$ cat config.mk
export PLATFORM = ihp-sg13g2
export DESIGN_NAME = instr_seq
export DESIGN_NICKNAME = d
export VERILOG_FILES = /design/src/rtl/instr_seq.sv
export SDC_FILE = /design/constraint.sdc
export NUM_CORES = 1
export LEC_CHECK = 0
export BUFFER_PORTS_ARGS = -buffer_cell sg13g2_buf_2
export CORE_AREA = 18 18 149 152
export DETAILED_ROUTE_END_ITERATION = 8
export DIE_AREA = 0 0 167 170
export GPL_ROUTABILITY_DRIVEN = 0
export PLACE_DENSITY = 0.74
export SYNTH_ARGS = -nofsm -noshare
export SYNTH_HDL_FRONTEND = slang
export SYNTH_SLANG_ARGS = --single-unit
$ cat constraint.sdc
create_clock -name clk -period 1.7 [get_ports clk]
set_input_delay 0.34 -clock clk [delete_from_list [all_inputs] [get_ports clk]]
set_output_delay 0.34 -clock clk [all_outputs]
set_load 0.01 [all_outputs]
$ cat src/rtl/instr_seq.sv
// instr_seq: fetch/issue sequencer around a combinational SM83-style decode.
//   Fetches opcode bytes through a single-requester byte-read handshake,
//   follows the 0xCB prefix, gathers 8/16-bit immediates, presents one
//   decoded instruction to execute, waits for completion (with an optional
//   PC redirect) and owns the HALT/STOP sleep state.
// Ports:
//   clk, rst (async, active high)
//   o_mem_req/o_mem_addr/i_mem_ack/i_mem_rdata : byte read handshake, addr = PC
//   o_issue_valid/i_issue_ready                 : issue handshake
//   o_ctl_op..o_imm                             : latched decoded instruction
//   o_pc                                        : address after last fetched byte
//   i_exec_done/i_pc_load/i_pc_val              : completion and redirect
//   i_wake/o_halted                             : sleep control
//   o_instr_cnt/o_stall_cnt                     : performance counters
// Optional feature macro: INSTR_SEQ_PERF_CNT_EN (counters built when defined,
//   otherwise both counter ports are constant zero).

typedef enum logic [5:0] {
  CTL_NOP, CTL_INVALID, CTL_HALT, CTL_STOP, CTL_DI, CTL_EI,
  CTL_LD_R8_R8, CTL_LD_R8_D8, CTL_LD_R16_D16, CTL_LD_SP_HL, CTL_LD_HL_SP_D8,
  CTL_LDPTR_R16_A, CTL_LDPTR_A_R16, CTL_LDPTR_D16_SP, CTL_LDPTR_A8_A, CTL_LDPTR_A_A8,
  CTL_LDPTR_C_A, CTL_LDPTR_A_C, CTL_LDPTR_A16_A, CTL_LDPTR_A_A16,
  CTL_INC_R8, CTL_DEC_R8, CTL_INC_R16, CTL_DEC_R16, CTL_ADD_HL_R16, CTL_ADD_SP_D8,
  CTL_ALU_A_R8, CTL_ALU_A_D8, CTL_ALU_R8, CTL_ACC_MISC,
  CTL_JR, CTL_JR_COND, CTL_JP_A16, CTL_JP_COND, CTL_JP_HL, CTL_CALL_A16, CTL_CALL_COND_A16,
  CTL_RET, CTL_RET_COND, CTL_RETI, CTL_RST, CTL_PUSH, CTL_POP
} ctl_op_t;

// Ordering matters: CB ops are computed as 8 + {x,y} of the CB opcode.
typedef enum logic [5:0] {
  ALU_ADD, ALU_ADC, ALU_SUB, ALU_SBC, ALU_AND, ALU_XOR, ALU_OR, ALU_CP,
  ALU_RLC, ALU_RRC, ALU_RL, ALU_RR, ALU_SLA, ALU_SRA, ALU_SWAP, ALU_SRL,
  ALU_BIT_0, ALU_BIT_1, ALU_BIT_2, ALU_BIT_3, ALU_BIT_4, ALU_BIT_5, ALU_BIT_6, ALU_BIT_7,
  ALU_RES_0, ALU_RES_1, ALU_RES_2, ALU_RES_3, ALU_RES_4, ALU_RES_5, ALU_RES_6, ALU_RES_7,
  ALU_SET_0, ALU_SET_1, ALU_SET_2, ALU_SET_3, ALU_SET_4, ALU_SET_5, ALU_SET_6, ALU_SET_7,
  ALU_DAA, ALU_CPL, ALU_SCF, ALU_CCF
} alu_op_t;

typedef enum logic [2:0] {R8_B, R8_C, R8_D, R8_E, R8_H, R8_L, R8_HL_IND, R8_A} gp_r8_sel_t;
typedef enum logic [1:0] {R16_BC, R16_DE, R16_HL, R16_SP_AF} r16_sel_t;
typedef enum logic [1:0] {J_NZ, J_Z, J_NC, J_C} j_cond_t;

module instr_seq #(
  parameter logic [15:0] RESET_PC = 16'h0000
) (
  input  logic                   clk,
  input  logic                   rst,
  output logic                   o_mem_req,
  output logic [15:0]            o_mem_addr,
  input  logic                   i_mem_ack,
  input  logic [7:0]             i_mem_rdata,
  output logic                   o_issue_valid,
  input  logic                   i_issue_ready,
  output ctl_op_t                o_ctl_op,
  output alu_op_t                o_alu_op,
  output gp_r8_sel_t [0:1]       o_r8_sel,
  output r16_sel_t               o_r16_sel,
  output j_cond_t                o_jump_cond,
  output logic [2:0]             o_rst_tgt,
  output logic [15:0]            o_imm,
  output logic [15:0]            o_pc,
  input  logic                   i_exec_done,
  input  logic                   i_pc_load,
  input  logic [15:0]            i_pc_val,
  input  logic                   i_wake,
  output logic                   o_halted,
  output logic [31:0]            o_instr_cnt,
  output logic [31:0]            o_stall_cnt
);

  typedef enum logic [2:0] {S_FETCH_OP, S_FETCH_CB, S_IMM_LO, S_IMM_HI, S_ISSUE, S_WAIT, S_HALT} state_t;

  typedef struct packed {
    ctl_op_t    ctl_op;
    alu_op_t    alu_op;
    gp_r8_sel_t r8_dst;
    gp_r8_sel_t r8_src;
    r16_sel_t   r16_sel;
    j_cond_t    jump_cond;
    logic [2:0] rst_tgt;
    logic       cb_prefix;
    logic [1:0] imm_len;
  } dec_t;

  // Number of immediate bytes following the opcode for each control op.
  function automatic logic [1:0] imm_bytes(input ctl_op_t op);
    case (op)
      CTL_LD_R8_D8, CTL_ALU_A_D8, CTL_JR, CTL_JR_COND, CTL_LDPTR_A8_A,
      CTL_LDPTR_A_A8, CTL_ADD_SP_D8, CTL_LD_HL_SP_D8:                      return 2'd1;
      CTL_LD_R16_D16, CTL_LDPTR_D16_SP, CTL_JP_A16, CTL_JP_COND, CTL_CALL_A16,
      CTL_CALL_COND_A16, CTL_LDPTR_A16_A, CTL_LDPTR_A_A16:                 return 2'd2;
      default:                                                             return 2'd0;
    endcase
  endfunction

  // Combinational decode stage; opcode split as x=[7:6], y=[5:3], z=[2:0].
  function automatic dec_t decode(input logic is_instr16, input logic [7:0] instr);
    dec_t d;
    logic [1:0] x;
    logic [2:0] y;
    logic [2:0] z;
    x = instr[7:6];
    y = instr[5:3];
    z = instr[2:0];
    d.ctl_op    = CTL_INVALID;
    d.alu_op    = ALU_ADD;
    d.r8_dst    = gp_r8_sel_t'(y);
    d.r8_src    = gp_r8_sel_t'(z);
    d.r16_sel   = r16_sel_t'(instr[5:4]);
    d.jump_cond = j_cond_t'(instr[4:3]);
    d.rst_tgt   = y;
    d.cb_prefix = 1'b0;
    if (is_instr16) begin
      d.ctl_op = CTL_ALU_R8;
      d.alu_op = alu_op_t'({1'b0, x, y} + 6'd8);
      d.r8_dst = gp_r8_sel_t'(z);
    end else begin
      case (x)
        2'd0: begin
          case (z)
            3'd0: begin
              case (y)
                3'd0:    d.ctl_op = CTL_NOP;
                3'd1:    d.ctl_op = CTL_LDPTR_D16_SP;
                3'd2:    d.ctl_op = CTL_STOP;
                3'd3:    d.ctl_op = CTL_JR;
                default: d.ctl_op = CTL_JR_COND;
              endcase
            end
            3'd1:    d.ctl_op = instr[3] ? CTL_ADD_HL_R16 : CTL_LD_R16_D16;
            3'd2:    d.ctl_op = instr[3] ? CTL_LDPTR_A_R16 : CTL_LDPTR_R16_A;
            3'd3:    d.ctl_op = instr[3] ? CTL_DEC_R16 : CTL_INC_R16;
            3'd4:    d.ctl_op = CTL_INC_R8;
            3'd5:    d.ctl_op = CTL_DEC_R8;
            3'd6:    d.ctl_op = CTL_LD_R8_D8;
            default: begin
              // RLCA..RRA map onto the rotates, DAA..CCF onto their own ops
              d.ctl_op = CTL_ACC_MISC;
              d.alu_op = alu_op_t'(y[2] ? (6'd40 + {4'd0, y[1:0]}) : (6'd8 + {4'd0, y[1:0]}));
            end
          endcase
        end
        2'd1: d.ctl_op = (instr == 8'h76) ? CTL_HALT : CTL_LD_R8_R8;
        2'd2: begin
          d.ctl_op = CTL_ALU_A_R8;
          d.alu_op = alu_op_t'({3'd0, y});
          d.r8_dst = R8_A;
        end
        default: begin
          case (z)
            3'd0: begin
              case (y)
                3'd4:    d.ctl_op = CTL_LDPTR_A8_A;
                3'd5:    d.ctl_op = CTL_ADD_SP_D8;
                3'd6:    d.ctl_op = CTL_LDPTR_A_A8;
                3'd7:    d.ctl_op = CTL_LD_HL_SP_D8;
                default: d.ctl_op = CTL_RET_COND;
              endcase
            end
            3'd1: begin
              if (!instr[3]) begin
                d.ctl_op = CTL_POP;
              end else begin
                case (instr[5:4])
                  2'd0:    d.ctl_op = CTL_RET;
                  2'd1:    d.ctl_op = CTL_RETI;
                  2'd2:    d.ctl_op = CTL_JP_HL;
                  default: d.ctl_op = CTL_LD_SP_HL;
                endcase
              end
            end
            3'd2: begin
              case (y)
                3'd4:    d.ctl_op = CTL_LDPTR_C_A;
                3'd5:    d.ctl_op = CTL_LDPTR_A16_A;
                3'd6:    d.ctl_op = CTL_LDPTR_A_C;
                3'd7:    d.ctl_op = CTL_LDPTR_A_A16;
                default: d.ctl_op = CTL_JP_COND;
              endcase
            end
            3'd3: begin
              case (y)
                3'd0:    d.ctl_op = CTL_JP_A16;
                3'd1: begin
                  d.ctl_op    = CTL_NOP;
                  d.cb_prefix = 1'b1;
                end
                3'd6:    d.ctl_op = CTL_DI;
                3'd7:    d.ctl_op = CTL_EI;
                default: d.ctl_op = CTL_INVALID;
              endcase
            end
            3'd4:    d.ctl_op = y[2] ? CTL_INVALID : CTL_CALL_COND_A16;
            3'd5:    d.ctl_op = !instr[3] ? CTL_PUSH : ((y == 3'd1) ? CTL_CALL_A16 : CTL_INVALID);
            3'd6: begin
              d.ctl_op = CTL_ALU_A_D8;
              d.alu_op = alu_op_t'({3'd0, y});
              d.r8_dst = R8_A;
            end
            default: d.ctl_op = CTL_RST;
          endcase
        end
      endcase
    end
    d.imm_len = imm_bytes(d.ctl_op);
    return d;
  endfunction

  state_t      state;
  logic [15:0] pc;
  logic [1:0]  imm_len;
  logic        mem_fire;
  dec_t        dec;

  // Decode the byte on the read bus; CB-page only while fetching the second byte.
  always_comb begin
    dec      = decode(state == S_FETCH_CB, i_mem_rdata);
    mem_fire = o_mem_req & i_mem_ack;
  end

  assign o_mem_addr = pc;
  assign o_pc       = pc;

  // Sequencer FSM: PC, request, issue and sleep control.
  always_ff @(posedge clk or posedge rst) begin
    if (rst) begin
      state         <= S_FETCH_OP;
      pc            <= RESET_PC;
      o_mem_req     <= 1'b0;
      o_issue_valid <= 1'b0;
      o_halted      <= 1'b0;
      o_imm         <= 16'h0000;
      imm_len       <= 2'd0;
    end else begin
      if (mem_fire) pc <= pc + 16'd1;
      case (state)
        S_FETCH_OP: begin
          // Req is low only in the first cycle after reset
          o_mem_req <= 1'b1;
          if (mem_fire) begin
            if (dec.cb_prefix) begin
              state <= S_FETCH_CB;
            end else begin
              o_imm   <= 16'h0000;
              imm_len <= dec.imm_len;
              if (dec.imm_len != 2'd0) begin
                state <= S_IMM_LO;
              end else begin
                state         <= S_ISSUE;
                o_mem_req     <= 1'b0;
                o_issue_valid <= 1'b1;
              end
            end
          end
        end
        S_FETCH_CB: begin
          if (mem_fire) begin
            state         <= S_ISSUE;
            o_mem_req     <= 1'b0;
            o_issue_valid <= 1'b1;
          end
        end
        S_IMM_LO: begin
          if (mem_fire) begin
            o_imm[7:0] <= i_mem_rdata;
            if (imm_len == 2'd2) begin
              state <= S_IMM_HI;
            end else begin
              state         <= S_ISSUE;
              o_mem_req     <= 1'b0;
              o_issue_valid <= 1'b1;
            end
          end
        end
        S_IMM_HI: begin
          if (mem_fire) begin
            o_imm[15:8]   <= i_mem_rdata;
            state         <= S_ISSUE;
            o_mem_req     <= 1'b0;
            o_issue_valid <= 1'b1;
          end
        end
        S_ISSUE: begin
          if (i_issue_ready) begin
            o_issue_valid <= 1'b0;
            state         <= S_WAIT;
          end
        end
        S_WAIT: begin
          if (i_exec_done) begin
            if (i_pc_load) pc <= i_pc_val;
            // A wake arriving with completion skips the sleep state entirely
            if ((o_ctl_op == CTL_HALT || o_ctl_op == CTL_STOP) && !i_wake) begin
              state    <= S_HALT;
              o_halted <= 1'b1;
            end else begin
              state     <= S_FETCH_OP;
              o_mem_req <= 1'b1;
            end
          end
        end
        S_HALT: begin
          if (i_wake) begin
            state     <= S_FETCH_OP;
            o_halted  <= 1'b0;
            o_mem_req <= 1'b1;
          end
        end
        default: begin
          state         <= S_FETCH_OP;
          o_mem_req     <= 1'b0;
          o_issue_valid <= 1'b0;
          o_halted      <= 1'b0;
        end
      endcase
    end
  end

  // Capture decoded fields on the ack that completes the opcode.
  always_ff @(posedge clk or posedge rst) begin
    if (rst) begin
      o_ctl_op    <= CTL_NOP;
      o_alu_op    <= ALU_ADD;
      o_r8_sel[0] <= R8_B;
      o_r8_sel[1] <= R8_B;
      o_r16_sel   <= R16_BC;
      o_jump_cond <= J_NZ;
      o_rst_tgt   <= 3'd0;
    end else if (mem_fire && ((state == S_FETCH_OP && !dec.cb_prefix) || state == S_FETCH_CB)) begin
      o_ctl_op    <= dec.ctl_op;
      o_alu_op    <= dec.alu_op;
      o_r8_sel[0] <= dec.r8_dst;
      o_r8_sel[1] <= dec.r8_src;
      o_r16_sel   <= dec.r16_sel;
      o_jump_cond <= dec.jump_cond;
      o_rst_tgt   <= dec.rst_tgt;
    end
  end

`ifdef INSTR_SEQ_PERF_CNT_EN
  logic [31:0] instr_cnt;
  logic [31:0] stall_cnt;

  // Issue handshakes and request cycles without an ack, both wrapping.
  always_ff @(posedge clk or posedge rst) begin
    if (rst) begin
      instr_cnt <= 32'd0;
      stall_cnt <= 32'd0;
    end else begin
      if (o_issue_valid && i_issue_ready) instr_cnt <= instr_cnt + 32'd1;
      if (o_mem_req && !i_mem_ack)        stall_cnt <= stall_cnt + 32'd1;
    end
  end

  assign o_instr_cnt = instr_cnt;
  assign o_stall_cnt = stall_cnt;
`else
  assign o_instr_cnt = 32'd0;
  assign o_stall_cnt = 32'd0;
`endif

endmodule

$ cat ihp-sg13g2_excerpts/config.mk
# Some lines of ihp-sg13g2/config.mk
# The design's config.mk overrides what is set with ?=.
export DONT_USE_CELLS += \
sg13g2_lgcp_1 \
sg13g2_sighold \
sg13g2_slgcp_1 \
sg13g2_dfrbp_2
export IO_PLACER_V ?= Metal2
export IO_PLACER_H ?= Metal3
export CORE_MARGIN ?= 17.5
export PLACE_DENSITY ?= 0.65
export MIN_ROUTING_LAYER    ?= Metal2
export MAX_ROUTING_LAYER    ?= Metal5
$ cat ihp-sg13g2_excerpts/tech.lef
# Some lines of ihp-sg13g2/lef/sg13g2_tech.lef
LAYER Metal2
  TYPE ROUTING ;
  DIRECTION VERTICAL ;
  PITCH 0.48 ;
  WIDTH 0.20 ;
END Metal2
LAYER Metal3
  TYPE ROUTING ;
  DIRECTION HORIZONTAL ;
  PITCH 0.42 ;
  WIDTH 0.20 ;
END Metal3
LAYER Metal4
  TYPE ROUTING ;
  DIRECTION VERTICAL ;
  PITCH 0.48 ;
  WIDTH 0.20 ;
END Metal4
LAYER Metal5
  TYPE ROUTING ;
  DIRECTION HORIZONTAL ;
  PITCH 0.42 ;
  WIDTH 0.20 ;
END Metal5
# Some lines of ihp-sg13g2/lef/sg13g2_stdcell.lef
SITE CoreSite
  CLASS CORE ;
  SIZE 0.48 BY 3.78 ;
END CoreSite
$ cat ihp-sg13g2_excerpts/setRC.tcl
# Some lines of ihp-sg13g2/setRC.tcl
# kohm/um and pF/um, for estimates until the routed wires are extracted.
set_layer_rc -layer Metal2 -resistance 2.53519E-03 -capacitance 1.69121E-04
set_layer_rc -layer Metal3 -resistance 1.54329E-03 -capacitance 1.82832E-04
set_layer_rc -layer Metal4 -resistance 6.31424E-04 -capacitance 1.66454E-04
set_layer_rc -layer Metal5 -resistance 6.84051E-04 -capacitance 8.57431E-05
set_wire_rc -signal -resistance 2.07259E-03 -capacitance 1.73072E-04
set_wire_rc -clock -resistance 2.48603E-03 -capacitance 1.44812E-04
$ cat ihp-sg13g2_excerpts/cells.lib
/* Parts of the Liberty data used for synthesis and timing (excerpt, values as in the source).
   Cells: for some kinds of gate, the type with the most instances after synthesis (run 1). It also
   covers part of the worst setup path after layout (run 1). Some of that path's arcs have their
   delay table, in full. Where several tables fit an arc's edges, the slowest sets its delay; tables
   that set no delay on this path are left out. The other tables are samples, cut to their first
   index points. Everything else is left out. */
/* ihp-sg13g2/lib/sg13g2_stdcell_typ_1p20V_25C.lib */
library (sg13g2_stdcell_typ_1p20V_25C) {
  delay_model : table_lookup;
  capacitive_load_unit (1,pf);
  leakage_power_unit : "1pW";
  time_unit : "1ns";
  voltage_unit : "1V";
  nom_temperature : 25;
  nom_voltage : 1.2;
  operating_conditions (sg13g2_stdcell_typ_1p20V_25C) {
    process : 1;
    temperature : 25;
    voltage : 1.2;
  }
  power_lut_template (POWER_7x7ds1) {
    variable_1 : input_transition_time;
    variable_2 : total_output_net_capacitance;
  }
  lu_table_template (TIMING_DELAY_7x7ds1) {
    variable_1 : input_net_transition;
    variable_2 : total_output_net_capacitance;
  }
  power_lut_template (passive_POWER_7x1ds1) {
    variable_1 : input_transition_time;
  }
  cell (sg13g2_a221oi_1) {
    area : 14.5152;
    pin (Y) {
      direction : "output";
      function : "!((A1*A2)+(B1*B2)+C1)";
      max_capacitance : 0.3;
      timing () {
        related_pin : "A1";
        timing_sense : negative_unate;
        timing_type : combinational;
        when : "(A2 * !B1 * !B2 * !C1)";
        cell_fall (TIMING_DELAY_7x7ds1) {
          index_1 ("0.0186, 0.0966, 0.174, 0.3294, 0.6408, 1.263, 2.5074");
          index_2 ("0.001, 0.0234, 0.039, 0.0648, 0.108, 0.18, 0.3");
          values ( \
            "0.0513112, 0.151401, 0.216943, 0.323935, 0.502083, 0.797444, 1.28912", \
            "0.0874307, 0.193523, 0.25923, 0.36619, 0.54412, 0.839857, 1.33134", \
            "0.111719, 0.232021, 0.300224, 0.408135, 0.586031, 0.881494, 1.37388", \
            "0.147314, 0.294523, 0.372509, 0.488092, 0.669152, 0.964636, 1.45568", \
            "0.197578, 0.389442, 0.485829, 0.623048, 0.824796, 1.13196, 1.62447", \
            "0.264848, 0.524419, 0.650969, 0.827479, 1.07415, 1.42764, 1.95458", \
            "0.351872, 0.70733, 0.880998, 1.11602, 1.44133, 1.88687, 2.51316" \
          );
        }
      }
    }
    pin (A1) {
      direction : "input";
      capacitance : 0.00296655;
      rise_capacitance : 0.00294125;
      fall_capacitance : 0.00299185;
    }
    pin (A2) {
      direction : "input";
      capacitance : 0.00300247;
      rise_capacitance : 0.00305076;
      fall_capacitance : 0.00295419;
    }
    pin (B1) {
      direction : "input";
      capacitance : 0.00292453;
      rise_capacitance : 0.00291621;
      fall_capacitance : 0.00293285;
    }
    pin (B2) {
      direction : "input";
      capacitance : 0.00302059;
      rise_capacitance : 0.00308525;
      fall_capacitance : 0.00295594;
    }
    pin (C1) {
      direction : "input";
      capacitance : 0.0028559;
      rise_capacitance : 0.00293337;
      fall_capacitance : 0.00277843;
    }
  }
  cell (sg13g2_buf_1) {
    area : 7.2576;
    cell_leakage_power : 110.317;
    pin (X) {
      direction : "output";
      function : "A";
      max_capacitance : 0.3;
      internal_power () {
        related_pin : "A";
        rise_power (POWER_7x7ds1) {
          index_1 ("0.0186, 0.0966");
          index_2 ("0.001, 0.0234");
          values ( \
            "0.00571442, 0.00612442", \
            "0.00544305, 0.00577911" \
          );
        }
      }
    }
    pin (A) {
      direction : "input";
      capacitance : 0.00226339;
      rise_capacitance : 0.00229273;
      fall_capacitance : 0.00223405;
    }
  }
  cell (sg13g2_dfrbpq_1) {
    area : 48.9888;
    cell_leakage_power : 510.516;
    pin (Q) {
      direction : "output";
      function : "IQ";
      max_capacitance : 0.3;
    }
    pin (CLK) {
      direction : "input";
      capacitance : 0.00276968;
      rise_capacitance : 0.00296935;
      fall_capacitance : 0.00253673;
      internal_power () {
        rise_power (passive_POWER_7x1ds1) {
          index_1 ("0.0186, 0.0966");
          values ( \
            "0.0110468, 0.0106605" \
          );
        }
      }
    }
    pin (D) {
      direction : "input";
      capacitance : 0.00141962;
      rise_capacitance : 0.00140953;
      fall_capacitance : 0.00142972;
    }
    pin (RESET_B) {
      direction : "input";
      capacitance : 0.00508666;
      rise_capacitance : 0.00509659;
      fall_capacitance : 0.00507838;
    }
    ff (IQ,IQN) {
      clear : "RESET_B'";
      clocked_on : "CLK";
      next_state : "D";
    }
  }
  cell (sg13g2_mux2_1) {
    area : 18.144;
    pin (X) {
      direction : "output";
      function : "(!S*A0)+(S*A1)";
      max_capacitance : 0.3;
      timing () {
        related_pin : "A1";
        timing_sense : positive_unate;
        timing_type : combinational;
        cell_rise (TIMING_DELAY_7x7ds1) {
          index_1 ("0.0186, 0.0966, 0.174, 0.3294, 0.6408, 1.263, 2.5074");
          index_2 ("0.001, 0.0234, 0.039, 0.0648, 0.108, 0.18, 0.3");
          values ( \
            "0.0739772, 0.147182, 0.190821, 0.262339, 0.381917, 0.58114, 0.91278", \
            "0.10688, 0.181721, 0.225516, 0.297168, 0.416751, 0.61599, 0.948034", \
            "0.128941, 0.206308, 0.25024, 0.32202, 0.441679, 0.640791, 0.972701", \
            "0.160148, 0.242939, 0.28699, 0.358847, 0.478802, 0.678058, 1.00997", \
            "0.203497, 0.297555, 0.341776, 0.413615, 0.533619, 0.732956, 1.0646", \
            "0.258935, 0.371554, 0.417337, 0.490087, 0.608886, 0.808814, 1.13903", \
            "0.327581, 0.465905, 0.518083, 0.59248, 0.712915, 0.912528, 1.24421" \
          );
        }
      }
    }
    pin (A0) {
      direction : "input";
      capacitance : 0.00278055;
      rise_capacitance : 0.00282301;
      fall_capacitance : 0.00273808;
    }
    pin (A1) {
      direction : "input";
      capacitance : 0.00288461;
      rise_capacitance : 0.0029269;
      fall_capacitance : 0.00284232;
    }
    pin (S) {
      direction : "input";
      capacitance : 0.00505031;
      rise_capacitance : 0.00509659;
      fall_capacitance : 0.00500403;
    }
  }
  cell (sg13g2_nor2_2) {
    area : 10.8864;
    pin (Y) {
      direction : "output";
      function : "!(A+B)";
      max_capacitance : 0.3;
      timing () {
        related_pin : "A";
        timing_sense : negative_unate;
        timing_type : combinational;
        cell_fall (TIMING_DELAY_7x7ds1) {
          index_1 ("0.0186, 0.0966, 0.174, 0.3294, 0.6408, 1.263, 2.5074");
          index_2 ("0.001, 0.0234, 0.039, 0.0648, 0.108, 0.18, 0.3");
          values ( \
            "0.0236448, 0.0508169, 0.0683908, 0.097183, 0.145152, 0.224997, 0.357875", \
            "0.0488899, 0.091966, 0.11369, 0.145627, 0.195128, 0.275196, 0.407952", \
            "0.0630889, 0.119788, 0.147083, 0.184969, 0.24015, 0.323685, 0.457255", \
            "0.0821447, 0.160538, 0.196736, 0.246165, 0.313683, 0.409898, 0.552432", \
            "0.107761, 0.21851, 0.269656, 0.336558, 0.427792, 0.549322, 0.718819", \
            "0.140389, 0.295625, 0.369342, 0.466302, 0.592059, 0.759088, 0.979223", \
            "0.180284, 0.392225, 0.497334, 0.637543, 0.821696, 1.05597, 1.36156" \
          );
        }
      }
    }
    pin (A) {
      direction : "input";
      capacitance : 0.00580332;
      rise_capacitance : 0.0057576;
      fall_capacitance : 0.00584904;
    }
    pin (B) {
      direction : "input";
      capacitance : 0.00560432;
      rise_capacitance : 0.00575112;
      fall_capacitance : 0.00545751;
    }
  }
  cell (sg13g2_o21ai_1) {
    area : 9.072;
    cell_leakage_power : 126.64;
    pin (Y) {
      direction : "output";
      function : "!((A1+A2)*B1)";
      max_capacitance : 0.3;
    }
    pin (A1) {
      direction : "input";
      capacitance : 0.00337155;
      rise_capacitance : 0.00346418;
      fall_capacitance : 0.00327892;
    }
    pin (A2) {
      direction : "input";
      capacitance : 0.0033406;
      rise_capacitance : 0.00352754;
      fall_capacitance : 0.00315366;
    }
    pin (B1) {
      direction : "input";
      capacitance : 0.00320963;
      rise_capacitance : 0.00329962;
      fall_capacitance : 0.00311964;
    }
  }
}
[Word-level counts from Yosys, hierarchy flattened]
Memories as Yosys holds them, arrays and structs flattened.
Index checks and enable logic that the tools add are counted.
W data, S select, Z words.
Word-level totals
  flip-flop bits (word level): 65
  bits in read-only memories: 128
  input bits: 31
  output and inout bits: 140
  word-level logic and storage cells: 160
  memories kept: 1
Cells by class
  $add $sub $neg: 4
  equality and inequality tests: 39
  muxes and demuxes: 68
  bitwise logic cells: 5
  reduce and logical (&&, ||, !) cells: 28
Memory list
  (no name shown): words 64, bits a word 2, read ports 1, clocked after memory_dff 0, wr ports 0, line 87  | case (op)
Operators with widths (count)
  $mux W16: 6
  $pmux W6 S4: 3
  $pmux W6 S3: 3
  $mux W6: 7
  $pmux W6 S7: 1
  $mux W3: 12
  $pmux W5 S7: 1
  $pmux W8 S2: 2
  $eq A3 B3 Y1 const B: 10
  $mux W1: 24
  $ne A2 B2 Y1 const B: 11
  $pmux W5 S4: 1
  $eq A3 B2 Y1 const B: 6
  $pmux W3 S6: 1
  $add A16 B1 Y16 const B: 1
  $mux W15: 1
  $eq A6 B2 Y1 const B: 2
  $reduce_and A4 Y1: 3
  $eq A3 B1 Y1 const B: 3
  $logic_not A3 Y1: 3
  $eq A8 B7 Y1 const B: 1
  $mux W8: 1
  $reduce_and A8 Y1: 1
  $reduce_and A7 Y1: 1
  24 further kinds: 39

[Longest topological paths before layout]
Gate-level depths: netlist (run 1).
An unclocked memory read counts as a cell.
  depth in word-level cells: 12
  mapped depth: 11
  mapped depth without buffers: 8

[Worst setup path after synthesis (run 1)]
Ideal clock, no wire load.
  path kind: input -> register
  start point: in i_mem_ack
  end point: reg pc[15] (netlist: o_mem_addr[15])
  setup time: 0.128 ns
  arrival time: 1.601 ns
  required time: 1.572 ns
  slack: -0.030 ns
  stages: 10
  path buffers: 2
  cells stage by stage: and2_2 buf_8 and3_1 buf_8 nand4_1 nor4_2 and4_1 nand2_2 xor2_1 o21ai_1
Between the ends
  word-level cells in the longest chain between the ends: 5
Ends and longest elaborated chain
  start: declaration: line 50  | input logic i_mem_ack,
  $and A1 B1 Y1 *: line 218  | mem_fire = o_mem_req & i_mem_ack;
  $mux W16 *: line 235  | if (mem_fire) pc <= pc + 16'd1;
  $mux W16: line 291  | if (i_pc_load) pc <= i_pc_val;
  $mux W16: line 290  | if (i_exec_done) begin
  $mux W16 *: line 236  | case (state)
  end signal: assignment: line 235
  end signal: assignment: line 291
  end: declaration: line 210  | logic [15:0] pc;
Every way passes the cells marked *; elsewhere a longest branch is shown, timed or not.
A chain may end at the register's enable or synchronous reset.

[Worst setup path in the final report (run 1)]
  start point: reg state[2]
  end point: reg imm_len[1]
Between the ends
  word-level cells in the longest chain between the ends: 4
  elaborated cells between the ends (all ways): 7
  those cells by class: eq/ne (1); mux (2); bitwise (1); reduce/logical (2); memory (1)
Ends and longest elaborated chain
  start: declaration: line 209  | state_t state;
  start signal: assignment: line 227  | state <= S_FETCH_OP;
  start signal: assignment: line 242  | state <= S_FETCH_CB;
  start signal: assignment: line 247  | state <= S_IMM_LO;
  branches (longest 4 deep; another with $mem_v2 Z64 W2)
  end signal: assignment: line 245  | imm_len <= dec.imm_len;
  end: declaration: line 211  | logic [1:0] imm_len;
Several ways; the timed one is not identified.

[The excerpt's cells in the synthesized netlist (run 1)]
Instances and area
  buf_1: count 105, area 762.0 µm²
  o21ai_1: count 69, area 626.0 µm²
  dfrbpq_1: count 61, area 2988.3 µm²
  mux2_1: count 8, area 145.2 µm²
  a221oi_1: count 6, area 87.1 µm²
  nor2_2: count 1, area 10.9 µm²
  other types (29): count 295, area 2804.4 µm²
  total: count 545, area 7423.9 µm²

[Slew, load and delay along the final worst setup path (run 1)]
Extracted parasitics: loads include the wires, and delays are computed at the effective capacitance, not at the whole load.
Start of the path
  path kind: register -> register
  clock arrival at the launching flip-flop: 0.3203 ns
Arcs
  dfrbpq_1: arc CLK->Q, edges rise->rise, input wire delay 0.0000 ns, input transition 0.0293 ns, fanout 7, load capacitance 0.0318 pF, cell delay 0.2498 ns
  nor2_2: arc A->Y, edges rise->fall, input wire delay 0.0004 ns, input transition 0.1343 ns, fanout 5, load capacitance 0.0244 pF, cell delay 0.1069 ns
  and2_1: arc B->X, edges fall->fall, input wire delay 0.0005 ns, input transition 0.0702 ns, fanout 7, load capacitance 0.0322 pF, cell delay 0.1621 ns
  nor4_1: arc B->Y, edges fall->rise, input wire delay 0.0002 ns, input transition 0.1058 ns, fanout 2, load capacitance 0.0094 pF, cell delay 0.2385 ns
  a21o_1: arc B1->X, edges rise->rise, input wire delay 0.0000 ns, input transition 0.2188 ns, fanout 2, load capacitance 0.0146 pF, cell delay 0.1601 ns
  buf_1: arc A->X, edges rise->rise, input wire delay 0.0002 ns, input transition 0.0729 ns, fanout 3, load capacitance 0.0181 pF, cell delay 0.1232 ns
  a221oi_1: arc A1->Y, edges rise->fall, input wire delay 0.0001 ns, input transition 0.0817 ns, fanout 2, load capacitance 0.0071 pF, cell delay 0.1090 ns
  a21oi_1: arc B1->Y, edges fall->rise, input wire delay 0.0000 ns, input transition 0.0938 ns, fanout 3, load capacitance 0.0131 pF, cell delay 0.1470 ns
  mux2_1: arc A1->X, edges rise->rise, input wire delay 0.0001 ns, input transition 0.1372 ns, fanout 1, load capacitance 0.0026 pF, cell delay 0.1238 ns
At the end point
  arrival time: 1.7424 ns
  required time: 1.9063 ns
  slack: 0.1639 ns

==> results of run 1 <==
## registers in the layout (all words and copies together), names as in the netlist
name,count
o_imm,16
o_mem_addr,16
o_alu_op,6
o_ctl_op,6
o_r8_sel,6
state,3
imm_len,2
o_r16_sel,2
o_halted,1
o_issue_valid,1
o_jump_cond,1
o_mem_req,1
## worst reg2reg max path: stages, from the launching register on
cell and delay, ns:
dfrbpq_1 0.25, nor2_2 0.11, and2_1 0.16, nor4_1 0.24, a21o_1 0.16, buf_1 0.12, a221oi_1 0.11, a21oi_1 0.15
mux2_1 0.12
## routing by layer
layer	part of all wire, %	track usage, %
Metal2	54	22.3
Metal3	42	12.8
Metal4	3.0	0
Metal5	0.056	0
## cell families after synthesis
logic type	after synthesis	share of synthesized area (%)
AO/OA/AOI/OAI	126	16.9
XOR/XNOR	17	3.32
buffers and inverters	151	15.4
flip-flops	61	40.3
multiplexers	8	1.96
other	1	0.0978
AND/OR/NAND/NOR	181	22.1
## power by group
group | internal (W) | total, W | switching, W
registers | 0.00191 | 0.00191 | 0
logic | 0.0000974 | 0.000269 | 0.000171
clock network | 0.000712 | 0.00113 | 0.000413
total | 0.00272 | 0.00331 | 0.000584
## per-stage QoR
| step | TNS [ns] | util [%] |
|---|---|---|
| 4_1_cts | 0 | 51.9 |
| 3_5_place_dp | -0.241 | 49.6 |
| 6_report | 0 | 52.1 |
| 2_1_floorplan | 0 | - |
| 5_1_grt | 0 | 52.1 |
| 3_3_place_gp | -0.0301 | 49.6 |
## synth_stat cells, types with 4 or more instances
library cell | count | share of area, %
buf_2 | 13 | 1.6
nand4_1 | 8 | 1.2
a21oi_1 | 21 | 2.6
nor4_1 | 6 | 0.88
and4_1 | 6 | 1.2
a221oi_1 | 6 | 1.2
a21o_1 | 13 | 2.2
and2_1 | 14 | 1.7
nand2b_1 | 9 | 1.1
nor3_1 | 16 | 2.0
nand3b_1 | 10 | 1.7
nor2_1 | 26 | 2.5
nor2b_1 | 10 | 1.2
inv_1 | 27 | 2.0
o21ai_1 | 69 | 8.4
nand2_1 | 49 | 4.8
a22oi_1 | 17 | 2.5
mux2_1 | 8 | 2.0
buf_1 | 105 | 10
or2_1 | 4 | 0.49
xor2_1 | 8 | 1.6
nand3_1 | 14 | 1.7
dfrbpq_1 | 61 | 40
xnor2_1 | 9 | 1.8
## worst max path at each step
stage                                end  slack (ns)  cells past startpoint
after detailed placement      imm_len[1]       -0.08                     10
final                         imm_len[1]        0.16                      8
after global routing          imm_len[1]        0.01                      8
after global placement        imm_len[1]       -0.03                      9
after CTS                     imm_len[1]        0.13                      8
after floorplan           o_mem_addr[15]        0.02                     10
## cells in the final DEF, fill, tap and decap left out, types with 8 or more instances in the layout
cell type and instances:
mux2_1 8, xnor2_1 9, buf_2 118, buf_1 64, nor2_1 26, nand3b_1 10
nor2b_1 10, a21oi_1 21, buf_8 22, a22oi_1 17, nand3_1 14, inv_1 30
and2_1 14, nor3_1 15, xor2_1 8, dfrbpq_1 61, o21ai_1 69, a21o_1 13
tielo 64, nand2b_1 9, nand2_1 49, nand4_1 8
## layout make-up
type / count / area share, %
flip-flops and latches: 61 / 33.2
multi-input cells: 332 / 36.6
repair buffers: 189 / 18.8
clock buffers: 17 / 4.36
tie cells: 64 / 5.16
clock inverters: 3 / 0.182
inverters: 27 / 1.63
## timing repair
item / CTS / global route
hold endpoints to repair: 0 / 0
setup buffers: 0 / 2
resized for setup: 0 / 1
hold buffers: 0 / 0
endpoints found under the setup margin: 0 / 1
==> results.sh, run 1 <==
export IMPL_htreeDepth=4
export IMPL_path_buf_inv=1
export IMPL_yosysSeqAreaShare_pct=40.3
export IMPL_maxCapViolations=0
export IMPL_syn_inst=545
export IMPL_timing_final_ws_setup_ns=0.164
export IMPL_numClockSinks=61
export IMPL_antenna_cells=0
export IMPL_power_density_nw_per_um2=368
export IMPL_grt_usage_pct=8.46
export IMPL_dr_wl_metal3_microns=7650
export IMPL_placedCellCount=671
export IMPL_grt_pass1_wl_microns=27400
export IMPL_die_area_sq_um=28400
export IMPL_drtAntennaViolNets=0
export IMPL_layout_cells_non_filler=693
export IMPL_max_clock_path_buffers=2
export IMPL_cpMaxStageDelayCell="dfrbpq_1"
export IMPL_multi_input_area_sq_um=3290
export IMPL_tap_cells=0
export IMPL_cts_root_buf="buf_4"
export IMPL_rsz0062_at_grt="false"
export IMPL_cp_cell_sequence="nor2_2, and2_1, nor4_1, a21o_1, buf_1, a221oi_1, a21oi_1, mux2_1"
export IMPL_r2r_start="state[2]"
export IMPL_io_buffers=106
export IMPL_wl_metal4_microns=534
export IMPL_viasPerCell=5.68
export IMPL_core_sq_um=17300
export IMPL_rows=35
export IMPL_fin_crit_sh_pct=90.4
export IMPL_clk_latency_ns=0.33
export IMPL_ys_ff_latch=61
export IMPL_cpPeakStageDelay_ns=0.25
export IMPL_cp_end_kind="flip-flop"
export IMPL_initial_core_util_pct=43.0
export IMPL_leakage_nw=559
export IMPL_slew_headroom_pct=89.0
export IMPL_wl_per_cell_microns=26.0
export IMPL_cp_startpoint="state[2]"
export IMPL_worstMarginPinSlew_ns=0.275
export IMPL_fill_cells=1037
export IMPL_worstHoldPathCells=3
export IMPL_placedInstanceArea_sq_um=8560
export IMPL_hold_viol=0
export IMPL_arrival_ns=1.74
export IMPL_worst_hold_path_type="input pin to flip-flop"
export IMPL_fin_worst_skew_ns=0.00636
export IMPL_place_ws_ns=-0.0800
export IMPL_io_pins=171
export IMPL_violations="fanout limit"
export IMPL_drc_errors=0
export IMPL_dr_first_iter_drc_count=280
export IMPL_worst_setup_path_start_kind="flip-flop"
export IMPL_register_area_sq_um=2990
export IMPL_fin_total_pwr_w=0.00331
export IMPL_drv_slew=0
export IMPL_ir_worst_vdd_mv=11.2
export IMPL_wl_metal2_microns=9810
export IMPL_fp_dieW_microns=167
export IMPL_area_growth_pct=21.1
export IMPL_cts_tree="built"
export IMPL_critPathTopFamily="simple AND/OR/NAND/NOR gates"
export IMPL_fmax_mhz=651
export IMPL_final_nets=723
export IMPL_rrSetupSlack_ns=0.16
export IMPL_yosysWarnings=1
export IMPL_whs_ns=0.173
export IMPL_synth_avg_cell_area_sq_um=13.6
export IMPL_layout_drive_gt1_share_pct=21.4
export IMPL_setup_viol=0
export IMPL_critPathMaxFanout=7
export IMPL_whs_endpoint="o_mem_addr[8]"
export IMPL_overflow=0
export IMPL_grt_pass1_vias=3930
export IMPL_synth_area_sq_um=7420
export IMPL_fin_area_sq_um=8990
export IMPL_antenna_found_initial=0
export IMPL_hold_start="i_pc_val[8]"
export IMPL_wirelength_microns=18000
export IMPL_vias=3936
export IMPL_die_h_microns=170
export IMPL_criticalPathCategory="flip-flop to flip-flop"
export IMPL_r2r_cells=8
export IMPL_synth_flop_cell="dfrbpq_1"
export IMPL_fin_crit_ns=1.54
export IMPL_synthDistinctLibCells=35
export IMPL_grt_max_degree=17
export IMPL_cts_made_buffers=17
export IMPL_dp_final_hpwl_microns=15000
export IMPL_clk_pin_slew_ns=0.03
export IMPL_fanout_violations=1
export IMPL_status="complete, but fails checks"
export IMPL_drtPass1Iterations=5
export IMPL_worstPathRequired_ns=1.91
export IMPL_r2r_end="imm_len[1]"
Note: power is estimated with default switching activity, not from simulation.
==> run 2: changes to the inputs <==
--- a/config.mk
+++ b/config.mk
@@ -6,11 +6,14 @@
 export NUM_CORES = 1
 export LEC_CHECK = 0
 export BUFFER_PORTS_ARGS = -buffer_cell sg13g2_buf_2
-export CORE_AREA = 18 18 149 152
+export CELL_PAD_IN_SITES_DETAIL_PLACEMENT = 0
+export CELL_PAD_IN_SITES_GLOBAL_PLACEMENT = 1
+export CORE_AREA = 18 18 165 168
+export CTS_BUF_LIST = sg13g2_buf_2
 export DETAILED_ROUTE_END_ITERATION = 8
-export DIE_AREA = 0 0 167 170
+export DIE_AREA = 0 0 183 186
 export GPL_ROUTABILITY_DRIVEN = 0
-export PLACE_DENSITY = 0.74
+export PLACE_DENSITY_LB_ADDON = 0.1
 export SYNTH_ARGS = -nofsm -noshare
 export SYNTH_HDL_FRONTEND = slang
 export SYNTH_SLANG_ARGS = --single-unit
==> run 2 against run 1 <==
Net effect:
- sequential share of layout area is 0.48 points higher
- combinational power up 4%
- final area down 1.4%
- largest power group unchanged
- register-to-register slack about the same
- first-iteration DRC count shrank 24%
- critical endpoint is now imm_len[0]
- power fell by 18%
- cell count up 1.6%
- via count increased by 0.23%
- the run still ends with fanout limit unresolved
- sequential power about the same
- clock skew up 0.0056 ns
==> results.sh, run 2 (synthesis results as in run 1) <==
export IMPL_intPower_w=0.00220
export IMPL_wirelength_microns=18900
export IMPL_cts_root_buf="buf_2"
export IMPL_hold_start="i_pc_val[7]"
export IMPL_antenna_cells=0
export IMPL_status="complete, but fails checks"
export IMPL_cpPeakStageDelay_ns=0.25
export IMPL_wl_per_cell_microns=26.9
export IMPL_overflow=0
export IMPL_die_h_microns=186
export IMPL_fanout_violations=1
export IMPL_slew_headroom_pct=90.3
export IMPL_grt_pass1_vias=4095
export IMPL_drtPass1Iterations=4
export IMPL_maxCapViolations=0
export IMPL_fill_cells=1434
export IMPL_cts_made_buffers=17
export IMPL_layout_cells_non_filler=704
export IMPL_critPathTopFamily="simple AND/OR/NAND/NOR gates"
export IMPL_r2r_start="state[2]"
export IMPL_whs_ns=0.173
export IMPL_tap_cells=0
export IMPL_numClockSinks=61
export IMPL_switching_share_pct=19.0
export IMPL_final_common_cell="buf_2"
export IMPL_initial_core_util_pct=34.4
export IMPL_wl_metal4_microns=271
export IMPL_rsz0062_at_grt="false"
export IMPL_fin_crit_ns=1.52
export IMPL_cp_startpoint="state[2]"
export IMPL_dr_first_iter_drc_count=214
export IMPL_grt_usage_pct=7.44
export IMPL_drv_slew=0
export IMPL_post_cts_resized=0
export IMPL_multi_input_area_sq_um=3290
export IMPL_ir_worst_vdd_mv=2.36
export IMPL_htreeDepth=4
export IMPL_viasPerCell=5.60
export IMPL_die_area_sq_um=34000
export IMPL_power_density_nw_per_um2=307
export IMPL_fin_crit_sh_pct=89.5
export IMPL_io_pins=171
export IMPL_max_clock_path_buffers=2
export IMPL_cp_end_kind="flip-flop"
export IMPL_io_buffers=106
export IMPL_clk_latency_ns=0.32
export IMPL_leakage_nw=821
export IMPL_setup_tns_ns=0
export IMPL_worst_hold_path_type="input pin to flip-flop"
export IMPL_drc_errors=0
export IMPL_critPathMaxFanout=7
export IMPL_worstPathRequired_ns=1.88
export IMPL_clk_pin_slew_ns=0.06
export IMPL_cpMaxStageDelayCell="dfrbpq_1"
export IMPL_arrival_ns=1.70
export IMPL_setup_viol=0
export IMPL_pwr_share_seq_pct=69.9
export IMPL_cts_tree="built"
export IMPL_antenna_found_initial=0
export IMPL_vias=3945
export IMPL_violations="fanout limit"
export IMPL_cts_setup_buffers=0
export IMPL_worstMarginPinSlew_ns=0.244
export IMPL_pwr_share_comb_pct=10.3
export IMPL_switchingPower_w=0.000516
export IMPL_final_cell_mix="buf_2 (143), o21ai_1 (69), buf_1 (65)"
export IMPL_area_growth_pct=19.4
export IMPL_cp_cell_sequence="nor2_2, and2_1, nor2_1, a22oi_1, buf_2, nor3_1, a21o_1, o21ai_1, o21ai_1"
export IMPL_final_nets=734
export IMPL_dp_final_hpwl_microns=15800
export IMPL_rows=39
export IMPL_wl_metal2_microns=9840
export IMPL_path_buf_inv=1
export IMPL_hold_viol=0
export IMPL_drtAntennaViolNets=0
export IMPL_pwr_share_clk_pct=19.9
export IMPL_placedCellCount=684
export IMPL_cpMostUsedCell="o21ai_1"
export IMPL_fp_dieW_microns=183
export IMPL_layout_drive_gt1_share_pct=22.3
export IMPL_worst_setup_path_start_kind="flip-flop"
export IMPL_register_area_sq_um=2990
export IMPL_dr_wl_metal3_microns=8830
export IMPL_criticalPathCategory="flip-flop to flip-flop"
export IMPL_grt_pass1_wl_microns=28500
export IMPL_hold_buffers=0
export IMPL_fmax_mhz=657
export IMPL_core_sq_um=21600
export IMPL_grt_max_degree=17
export IMPL_fin_worst_skew_ns=0.0120
-- run 2: per-stage QoR --
stage / utilization (%) / cell area, sq um / setup slack [ns] / total power (W)
floorplan: - / 7880 / 0.0182 / 0.00212
global placement: 40.3 / 8700 / -0.0665 / 0.00220
detailed placement: 40.3 / 8700 / -0.0644 / 0.00220
CTS: 41.1 / 8870 / 0.185 / 0.00273
global route: 41.1 / 8870 / 0.00826 / 0.00282
finish: 41.1 / 8870 / 0.179 / 0.00272
-- run 2: layout make-up --
| type | instances | area share, % |
|---|---|---|
| timing repair buffer | 200 | 20.4 |
| clock buffer | 17 | 1.74 |
| tie | 64 | 5.24 |
| sequential | 61 | 33.7 |
| inverter | 27 | 1.66 |
| multi-input combinational | 332 | 37.1 |
| clock inverter | 3 | 0.184 |
-- run 2: tightest hold or removal path, cell delays in order --
cell,delay (ns)
buf_2,0.06
nand2_1,0.03
o21ai_1,0.04
-- run 2: layer usage --
| metal | up-vias | share of wire, % | GRT usage [%] |
|---|---|---|---|
| Metal3 | 66 | 47 | 12.2 |
| Metal1 | 2068 | - | - |
| Metal5 | - | 0 | 0 |
| Metal4 | 0 | 1.4 | 0 |
| Metal2 | 1811 | 52 | 18.3 |
-- run 2: worst paths after layout --
kind	to	slack, ns	cells after the start
max in group asynchronous	o_imm[2]	0.95	4
max reg2reg	imm_len[0]	0.18	9
max	imm_len[0]	0.18	9
min	o_mem_addr[7]	0.17	3
min reg2reg	o_r8_sel[2]	0.29	2
min in group asynchronous	o_r16_sel[1]	0.32	2
-- run 2: power groups by stage --
stage	registers, W	logic, W	clock network [W]
2_1_floorplan	0.00193	0.000191	0
3_3_place_gp	0.00193	0.000268	0
3_5_place_dp	0.00193	0.000267	0
4_1_cts	0.00190	0.000268	0.000561
5_1_grt	0.00189	0.000308	0.000618
6_report	0.00190	0.000279	0.000540
==> run 3: changes to the inputs <==
--- a/config.mk
+++ b/config.mk
@@ -10,10 +10,13 @@
 export CELL_PAD_IN_SITES_GLOBAL_PLACEMENT = 1
 export CORE_AREA = 18 18 165 168
 export CTS_BUF_LIST = sg13g2_buf_2
+export CTS_CLUSTER_SIZE = 8
 export DETAILED_ROUTE_END_ITERATION = 8
 export DIE_AREA = 0 0 183 186
 export GPL_ROUTABILITY_DRIVEN = 0
 export PLACE_DENSITY_LB_ADDON = 0.1
+export REMOVE_ABC_BUFFERS = 1
+export SETUP_SLACK_MARGIN = 0.5
 export SYNTH_ARGS = -nofsm -noshare
 export SYNTH_HDL_FRONTEND = slang
 export SYNTH_SLANG_ARGS = --single-unit
==> run 3 against run 2 <==
Net effect:
- the flow still finishes with violations (fanout limit)
- utilization increased by 4.3 points
- sequential power about the same
- clock-buffer cell count unchanged
- first-iteration DRC count decreased by 2.8%
- worst setup slack improved by 0.11 ns
- worst hold slack got worse by 0.0071 ns
- critical path type unchanged
==> results.sh, run 3 (synthesis results as in run 1) <==
export IMPL_status="complete, but fails checks"
export IMPL_violations="fanout limit"
export IMPL_fanout_violations=1
export IMPL_dr_first_iter_drc_count=208
export IMPL_antenna_cells=0
export IMPL_hold_viol=0
export IMPL_criticalPathCategory="flip-flop to flip-flop"
export IMPL_cts_tree="built"
export IMPL_leakage_nw=785
export IMPL_wirelength_microns=20200
export IMPL_fp_dieW_microns=183
export IMPL_area_growth_pct=31.8
export IMPL_die_area_sq_um=34000
export IMPL_htreeDepth=4
export IMPL_max_clock_path_buffers=2
export IMPL_worst_setup_path_start_kind="flip-flop"
export IMPL_core_sq_um=21600
export IMPL_grt_pass1_wl_microns=30000
export IMPL_clk_pin_slew_ns=0.07
export IMPL_arrival_ns=1.60
export IMPL_grt_max_degree=17
export IMPL_setup_tns_ns=0
export IMPL_io_pins=171
export IMPL_cts_root_buf="buf_2"
export IMPL_fin_crit_sh_pct=83.0
export IMPL_power_density_nw_per_um2=284
export IMPL_layout_drive_gt1_share_pct=29.3
export IMPL_numClockSinks=61
export IMPL_worstMarginPinSlew_ns=0.265
export IMPL_placedCellCount=698
export IMPL_setup_viol=0
export IMPL_maxCapViolations=0
export IMPL_cts_made_buffers=17
export IMPL_die_h_microns=186
export IMPL_cp_end_kind="flip-flop"
export IMPL_slew_headroom_pct=89.4
export IMPL_fin_total_pwr_w=0.00278
export IMPL_final_cell_mix="buf_2 (147), buf_1 (96), o21ai_1 (69)"
export IMPL_fin_crit_ns=1.41
export IMPL_drv_slew=0
export IMPL_final_nets=791
export IMPL_worstPathRequired_ns=1.89
export IMPL_r2r_end="imm_len[0]"
export IMPL_fin_worst_skew_ns=0.0139
export IMPL_rows=39
export IMPL_final_common_cell="buf_2"
export IMPL_clk_latency_ns=0.33
export IMPL_overflow=0
export IMPL_tap_cells=0
export IMPL_critPathMaxFanout=5
export IMPL_wl_per_cell_microns=26.5
export IMPL_drtPass1Iterations=4
export IMPL_fmax_mhz=708
export IMPL_dp_final_hpwl_microns=16000
export IMPL_antenna_found_initial=0
export IMPL_drtAntennaViolNets=0
export IMPL_r2r_start="state[1]"
export IMPL_initial_core_util_pct=34.4
export IMPL_worst_hold_path_type="input pin to flip-flop"
export IMPL_vias=4204
export IMPL_io_buffers=106
export IMPL_viasPerCell=5.52
export IMPL_layout_cells_non_filler=761
export IMPL_drc_errors=0
export IMPL_cp_endpoint="imm_len[0]"
export IMPL_r2r_cells=10
export IMPL_ir_worst_vdd_mv=4.28
export IMPL_grt_usage_pct=7.84
export IMPL_rsz0062_at_grt="true"
export IMPL_cp_startpoint="state[1]"
export IMPL_rrSetupSlack_ns=0.29
export IMPL_grt_pass1_vias=4309
run 3: worst min-delay path by stage:
stage | to | slack (ns) | cells past startpoint | start
4_1_cts | o_mem_addr[12] | 0.13 | 3 | i_pc_val[12]
5_1_grt | o_mem_addr[12] | 0.11 | 3 | i_pc_val[12]
2_1_floorplan | imm_len[0] | 0.28 | 2 | imm_len[0]
3_5_place_dp | o_r8_sel[0] | 0.28 | 2 | o_r8_sel[0]
6_report | o_mem_addr[4] | 0.17 | 3 | i_pc_val[4]
3_3_place_gp | o_alu_op[0] | 0.27 | 2 | o_alu_op[0]
run 3: power by group:
group          switching [W]  total [W]  internal, W
combinational       0.000194   0.000329     0.000135
sequential                 0    0.00190      0.00190
clock               0.000350   0.000549     0.000199
total               0.000543    0.00278      0.00223
run 3: worst max-delay path: stages, from the launching register on:
cell and delay (ns):
dfrbpq_2 0.21, nor2_2 0.10, and2_2 0.17, buf_2 0.09
nor2_2 0.03, a22oi_1 0.09, buf_2 0.13, and4_1 0.18
a21o_1 0.12, o21ai_1 0.09, o21ai_1 0.07
run 3: area by class of cell:
class / count / area [sq um]
fill: 1367 / 11800
multi-input combinational: 332 / 3450
sequential: 61 / 3000
timing repair buffer: 257 / 2550
tie: 64 / 464
inverter: 27 / 158
clock buffer: 17 / 154
clock inverter: 3 / 16.3
run 3: layer usage:
layer	vias up	GRT usage, %	routed length [microns]
Metal4	4	0.323	686
Metal2	1907	18.9	10300
Metal5	-	0	6
Metal3	111	12.9	9220
Metal1	2182	-	-
run 3: repair_timing:
action / CTS / global route
resized for setup: 57 / 26
hold buffers: 0 / 0
endpoints found under the setup margin: 59 / 56
pin swaps: 30 / 19
setup buffers: 28 / 15
run 3: per-stage QoR:
step           util (%)  cell area [sq um]  setup slack [ns]  hold WS (ns)
6_report           45.3               9790             0.289         0.166
3_5_place_dp       41.0               8840           -0.0992         0.277
4_1_cts            44.2               9540             0.350         0.134
3_3_place_gp       41.0               8840            -0.105         0.274
5_1_grt            45.3               9790             0.216         0.112
2_1_floorplan         -               6890            0.0174         0.278
